### src/rtl/seg_display_mux.sv
`timescale 1ns/1ps
`default_nettype none
// =============================================================================
// seg_display_mux : two-digit multiplexed 7-segment driver fed by an
//                   AXI-Stream frame, with optional post-accept hold-off.
// Revision        : 1.0
// =============================================================================
module seg_display_mux #(
  parameter int         REFRESH     = 50000,
  parameter int         HOLD        = 0,
  parameter bit         SEG_ACT_LOW = 1'b1,
  parameter bit         BLANK_LEAD  = 1'b1,
  parameter logic [6:0] ZERO_CODE   = 7'b1111110
) (
  input  logic            clk,
  input  logic            rstn,
  input  logic            s_valid,
  output logic            s_ready,
  input  logic [1:0][6:0] s_data,
  output logic [6:0]      seg,
  output logic [1:0]      an,
  output logic            frame_vld
);

  localparam int c_cnt_w       = (REFRESH > 1) ? $clog2(REFRESH) : 1;
  localparam int c_hold_w      = (HOLD > 0) ? $clog2(HOLD + 1) : 1;
  localparam int c_hold_init_i = (HOLD > 0) ? HOLD - 1 : 0;

  localparam logic [c_cnt_w-1:0]  c_cnt_max   = c_cnt_w'(REFRESH - 1);
  localparam logic [c_hold_w-1:0] c_hold_init = c_hold_w'(c_hold_init_i);
  localparam logic [6:0]          c_seg_off   = SEG_ACT_LOW ? 7'h7F : 7'h00;

  typedef enum logic [1:0] {
    ST_IDLE    = 2'd0,
    ST_SHOW    = 2'd1,
    ST_HOLDOFF = 2'd2
  } state_t;

  state_t               r_state;
  logic [c_hold_w-1:0]  r_hold_cnt;
  logic [c_cnt_w-1:0]   r_refresh_cnt;
  logic                 r_digit_sel;
  logic [1:0][6:0]      r_disp;

  logic                 w_xfer;
  logic [6:0]           w_code;
  logic                 w_blank;
  logic [1:0]           w_an_nxt;
  logic [6:0]           w_seg_nxt;

  assign w_xfer = s_valid && s_ready;

  // Control FSM; s_ready is registered from the state being entered.
  always_ff @(posedge clk or negedge rstn) begin
    if (!rstn) begin
      r_state    <= ST_IDLE;
      r_hold_cnt <= '0;
      r_disp     <= '0;
      s_ready    <= 1'b0;
      frame_vld  <= 1'b0;
    end else begin
      case (r_state)
        ST_IDLE, ST_SHOW: begin
          s_ready <= 1'b1;
          if (w_xfer) begin
            r_disp    <= s_data;
            frame_vld <= 1'b1;
            if (HOLD == 0) begin
              r_state <= ST_SHOW;
            end else begin
              r_state    <= ST_HOLDOFF;
              r_hold_cnt <= c_hold_init;
              s_ready    <= 1'b0;
            end
          end
        end
        ST_HOLDOFF: begin
          if (r_hold_cnt == '0) begin
            r_state <= ST_SHOW;
            s_ready <= 1'b1;
          end else begin
            r_hold_cnt <= r_hold_cnt - 1'b1;
          end
        end
        default: begin
          r_state <= ST_IDLE;
          s_ready <= 1'b1;
        end
      endcase
    end
  end

  // Free-running slot timer, independent of frame traffic.
  always_ff @(posedge clk or negedge rstn) begin
    if (!rstn) begin
      r_refresh_cnt <= '0;
      r_digit_sel   <= 1'b0;
    end else if (r_refresh_cnt == c_cnt_max) begin
      r_refresh_cnt <= '0;
      r_digit_sel   <= ~r_digit_sel;
    end else begin
      r_refresh_cnt <= r_refresh_cnt + 1'b1;
    end
  end

  always_comb begin
    w_code    = r_digit_sel ? r_disp[1] : r_disp[0];
    w_blank   = (r_state == ST_IDLE) ||
                (BLANK_LEAD && r_digit_sel && (r_disp[1] == ZERO_CODE));
    w_an_nxt  = 2'b11;
    w_seg_nxt = c_seg_off;
    if (!w_blank) begin
      w_seg_nxt = SEG_ACT_LOW ? ~w_code : w_code;
      if (r_refresh_cnt != '0) begin
        w_an_nxt = r_digit_sel ? 2'b01 : 2'b10;
      end
    end
  end

  always_ff @(posedge clk or negedge rstn) begin
    if (!rstn) begin
      an  <= 2'b11;
      seg <= c_seg_off;
    end else begin
      an  <= w_an_nxt;
      seg <= w_seg_nxt;
    end
  end

endmodule
`default_nettype wire

### config.mk
export PLATFORM = asap7
export DESIGN_NAME = seg_display_mux
export DESIGN_NICKNAME = d
export VERILOG_FILES = /design/src/rtl/seg_display_mux.sv
export SDC_FILE = /design/constraint.sdc
export NUM_CORES = 1
export LEC_CHECK = 0
export BUFFER_PORTS_ARGS = -buffer_cell BUFx2_ASAP7_75t_R
export CAP_MARGIN = 20
export CELL_PAD_IN_SITES_DETAIL_PLACEMENT = 1
export CELL_PAD_IN_SITES_GLOBAL_PLACEMENT = 1
export CORE_MARGIN = 0.75
export CORE_UTILIZATION = 50
export CORNER = BC
export DETAILED_ROUTE_END_ITERATION = 8
export PLACE_DENSITY_LB_ADDON = 0.2
export SYNTH_ARGS = -nofsm -noshare
export SYNTH_HDL_FRONTEND = slang
export SYNTH_SLANG_ARGS = --single-unit
### constraint.sdc
# times in ps, capacitances in fF
create_clock -name clk -period 402 [get_ports clk]
set_input_delay 100.5 -clock clk [delete_from_list [all_inputs] [get_ports clk]]
set_output_delay 100.5 -clock clk [all_outputs]
set_load 2 [all_outputs]
Word-level counts from Yosys, hierarchy flattened
Cells that the tools add are included.

storage, ports and cells
  bits of input ports = 17
  flip-flop bits (word level) = 45
  logic and storage cells = 40
  output and inout bits = 11

cells by class
  reductions and logical operators = 8
  add/sub/neg operators = 2
  bitwise gates (word level) = 2
  multiplexer cells = 12
  equality and inequality tests = 6

operators with widths
  kind                                                              count
  16-bit by 1-bit adder with 16-bit output (second input constant)  1
  16-bit == test (second input constant)                            1
  16-bit 2-to-1 mux                                                 1
  16-bit nonzero test                                               1
  7-bit 2-to-1 mux                                                  2
  2-bit 2-to-1 mux                                                  5
  7-bit == test (second input constant)                             1
  7-bit inverter                                                    1
  2-bit != test (second input constant)                             2
  2-bit case mux with 2 select lines                                1
  2-bit AND reduction                                               2
  1-bit 2-to-1 mux                                                  3
  2-bit by 1-bit == test with 1-bit output (second input constant)  1
  2-bit == test (second input constant)                             1
  1-bit logical AND                                                 2
  2-bit zero test                                                   1
  2-bit OR reduction                                                1
  1-bit logical OR                                                  1
  1-bit inverter                                                    1
  1-bit subtractor (second input constant)                          1

Logic depth before layout (Yosys ltp)
  depth after elaboration = 4
  mapped depth = 5
  mapped depth without buffers = 4

Worst setup path after synthesis
No wires, ideal clock.

  kind = in2reg
  start = input s_valid
  end = register r_disp[0] (netlist bit)
  stages = 5
  setup slack = 196.9 ps
  library setup time = 14.8 ps
  data required time = 387.2 ps
  path buffers = 2
  data arrival time = 190.3 ps
  cell sequence = BUFx2 -> AND2x2 -> BUFx2 -> NOR2x1 -> AO21x1

between the ends
  longest elaborated chain between the ends = 2

ends and longest elaborated chain
  what                                  RTL line  text
  start, declared                       17        input logic s_valid,
  1-bit logical AND                     51        assign w_xfer = s_valid && s_ready;
  2-bit AND reduction (no source line)  n/a
  end signal, assigned                  66        r_disp <= s_data;
  end, declared                         43        logic [1:0][6:0] r_disp;

No other way between the ends.
A chain may end at the register's enable or synchronous reset.

Worst setup path after layout
  start = register s_ready
  end = output s_ready

RTL lines
  what                    RTL line  text
  start, declared         18        output logic s_ready,
  start signal, assigned  59        s_ready <= 1'b0;
  start signal, assigned  64        s_ready <= 1'b1;
  start signal, assigned  73        s_ready <= 1'b0;

No word-level cell between the ends.

==> impl_metrics.py <==
metrics = {
    "floorplan": {
        "die-area_sq_um": 79.5,
        "die-width_um": 8.92,
        "core_sq_um": 53.9,
        "die_y_um": 8.92,
        "top_level_ports": 28,
        "floorplan.rows": 27,
        "floorplan.initialDensity": 0.510,
    },
    "layout": {
        "mostFrequentLayoutCells": "TIEHIx1_ASAP7_75t_R (43), DFFASRHQNx1_ASAP7_75t_R (42), BUFx2_ASAP7_75t_R (33), AO21x1_ASAP7_75t_R (24), INVx1_ASAP7_75t_R (22)",
        "fill_cells": 399,
        "layout.core_utilization": 0.617,
        "finish.instance_area_sq_um": 33.3,
        "layout.nets": 261,
        "area_delta_synth_final_pct": 21.0,
        "n_antenna_cell": 0,
        "mostFrequentLayoutCell": "TIEHIx1_ASAP7_75t_R",
        "layout-drive-gt1-share": 0.229,
    },
    "drt": {
        "drtIter0Drc": 43,
        "antenna_violating_nets_post_route": 0,
        "vias_post_dr": 1737,
        "drt-vias-per-instance": 5.81,
        "wirelength_um": 448,
        "dr.pass1.iters": 3,
        "wl_per_cell_um": 1.50,
        "remaining_drc_errors": 0,
    },
    "power_and_ir_drop": {
        "cellInternalPower_mw": 0.193,
        "power.share.combinational": 0.147,
        "power.clock.fraction": 0.357,
        "sw_frac_of_total": 0.284,
        "power_density_mw_per_mm2": 8080,
        "power_frac_seq": 0.497,
        "power.net_switching_mw": 0.0763,
        "power_leakage_nw": 14.4,
        "irDropWorstVdd_mv": 1.99,
    },
    "yosys": {
        "yosysWarningCount": 1,
        "synthCells": 174,
        "yosys_register_bits": 42,
        "synth.cell_area_sq_um": 27.5,
        "synth_sequential_area_ratio": 0.579,
        "post_synth.cell_area_avg_sq_um": 0.158,
        "synth_top_cells_by_area": "DFFASRHQNx1_ASAP7_75t_R (58%), AO21x1_ASAP7_75t_R (7.6%), NOR2x1_ASAP7_75t_R (4.5%)",
        "ys_types": 22,
        "synthDominantAreaCellType": "DFFASRHQNx1_ASAP7_75t_R",
        "ys_dominant_reg_cell": "DFFASRHQNx1_ASAP7_75t_R",
        "ys_async_rst_share": 1.00,
        "synthDominantCellAreaShare": 0.579,
    },
    "worst_setup_path": {
        "worst_setup_path_end_kind": "output port",
        "worstSetupStartpointType": "register",
        "worstPathArrival_ps": 137,
        "critPathMaxFanout": 11,
        "timing.critical_path.required_ps": 302,
        "critical_path_class": "register to output port",
    },
    "place": {
        "portBuffers": 27,
        "gpl.final_weighted_congestion": 0.548,
        "post-place-ws_ps": 202,
        "post-dp-hpwl_um": 336,
        "dpl-instance-area_sq_um": 32.5,
    },
    "timing": {
        "finalClockSkew_ps": 4.34,
        "slew_headroom": 0.531,
        "hold_violations": 0,
        "finalCriticalPeriod_ps": 237,
        "tightestPinTransition_ps": 150,
        "setup-violations-final": 0,
        "crit_share_post_route": 0.590,
        "worst_slack_ps": 165,
        "max_freq_mhz": 4220,
        "rsz_0062_raised_after_global_routing": "no",
        "setup_total_negative_slack_ps": 0,
        "slew_viol_final": 0,
    },
    "min_path": {
        "hold_path.class": "register to register",
    },
    "global_route": {
        "grt_max_degree": 43,
        "grt_pass1_wl_um": 747,
        "overflow_left_after_global_routing": 0,
        "grt_util_all_layers": 0.0754,
        "number_of_global_route_vias_before_repair": 1684,
    },
    "clock_tree": {
        "cts.repair.resized": 0,
        "clkSlewWorstSetupHoldPaths_ps": 28,
        "clock_sink_count": 42,
        "cts-root-buf": "BUFx2_ASAP7_75t_R",
        "cts_post_setup_buffers_inserted": 0,
        "clock_tree.htree_level_count": 2,
        "hold_fix_buffer_count_after_cts": 0,
        "cts-root-to-sink-buffers": 2,
        "clkLatencyLatePin_ps": 39,
        "tritoncts_clock_tree": "built",
        "cts_buffers": 5,
    },
    "status": {
        "status": "complete, no violations",
    },
    "job": {
        "maxCapViolations": 0,
    },
}
[cells in the mapped netlist (2+ instances only)]
cell	number
NAND2x1_ASAP7_75t_R	9
DFFASRHQNx1_ASAP7_75t_R	42
AO21x1_ASAP7_75t_R	24
AND3x1_ASAP7_75t_R	11
OR5x1_ASAP7_75t_R	2
OAI21x1_ASAP7_75t_R	5
BUFx2_ASAP7_75t_R	6
OR4x1_ASAP7_75t_R	8
OR3x1_ASAP7_75t_R	6
OA21x2_ASAP7_75t_R	2
AND2x2_ASAP7_75t_R	6
XOR2x2_ASAP7_75t_R	7
INVx1_ASAP7_75t_R	22
XNOR2x2_ASAP7_75t_R	2
NOR2x1_ASAP7_75t_R	14
AND4x1_ASAP7_75t_R	2
[sequential cells by signal (all words and copies together), names as in the netlist]
signal / flops
r_disp: 14
s_ready: 1
seg: 7
r_digit_sel: 1
an: 2
r_refresh_cnt: 16
frame_vld: 1
[worst max-delay path, cell delays in order (launching register included)]
cell and delay, ps:
DFFASRHQNx1_ASAP7_75t_R 42, INVx1_ASAP7_75t_R 29, BUFx2_ASAP7_75t_R 24
[cell families after synthesis]
group	after synthesis	share of synthesized area
xor gates and xnor gates	9	0.0525
DFF	42	0.579
buffers and inverters	28	0.0509
other	1	0.00159
and+or+nand+nor	62	0.207
AOI/OAI and AO/OA	32	0.109
[power by group through the flow]
stage	clock network, mW	registers, mW	logic, mW
3_3_place_gp	0	0.137	0.0389
3_5_place_dp	0	0.137	0.0396
5_1_grt	0.102	0.134	0.0418
6_report	0.0959	0.134	0.0395
4_1_cts	0.0970	0.134	0.0397
2_1_floorplan	0	0.136	0.0273
[stage by stage]
stage,power (mW),hold slack [ps],instances
4_1_cts,0.270,40.7,299
6_report,0.269,39.9,299
3_3_place_gp,0.176,44.7,291
2_1_floorplan,0.164,42.4,216
5_1_grt,0.278,42.3,299
3_5_place_dp,0.177,44.2,291
[metal layers]
| metal | vias up | GRT usage | routed length [um] |
|---|---|---|---|
| M1 | 671 | - | - |
| M2 | 967 | 0.172 | 178 |
| M3 | 83 | 0.149 | 221 |
| M4 | 16 | 0.0252 | 35 |
| M5 | 0 | 0.0248 | 12 |
| M6 | 0 | 0 | 0 |
| M7 | - | 0 | 0 |
[cell type report]
class / instances / area, sq um / area share
Sequential cell: 42 / 15.9 / 0.478
Multi-Input combinational cell: 103 / 10.1 / 0.305
Timing Repair Buffer: 27 / 1.97 / 0.0591
Tie cell: 43 / 1.88 / 0.0565
Tap cell: 54 / 1.57 / 0.0473
Inverter: 22 / 0.962 / 0.0289
Clock buffer: 8 / 0.846 / 0.0254
[path summary, 6_finish.rpt]
check                      cells after the start                 to  slack (ps)             start
max in group asynchronous                      1              an[1]         263              rstn
min reg2reg                                    1             seg[0]          40         r_disp[7]
max                                            2            s_ready         165           s_ready
max reg2reg                                    4  r_refresh_cnt[12]         197  r_refresh_cnt[0]
min                                            1             seg[0]          40         r_disp[7]
min in group asynchronous                      1          r_disp[1]          83              rstn
No activity file was read; power rests on OpenSTA's default activity.
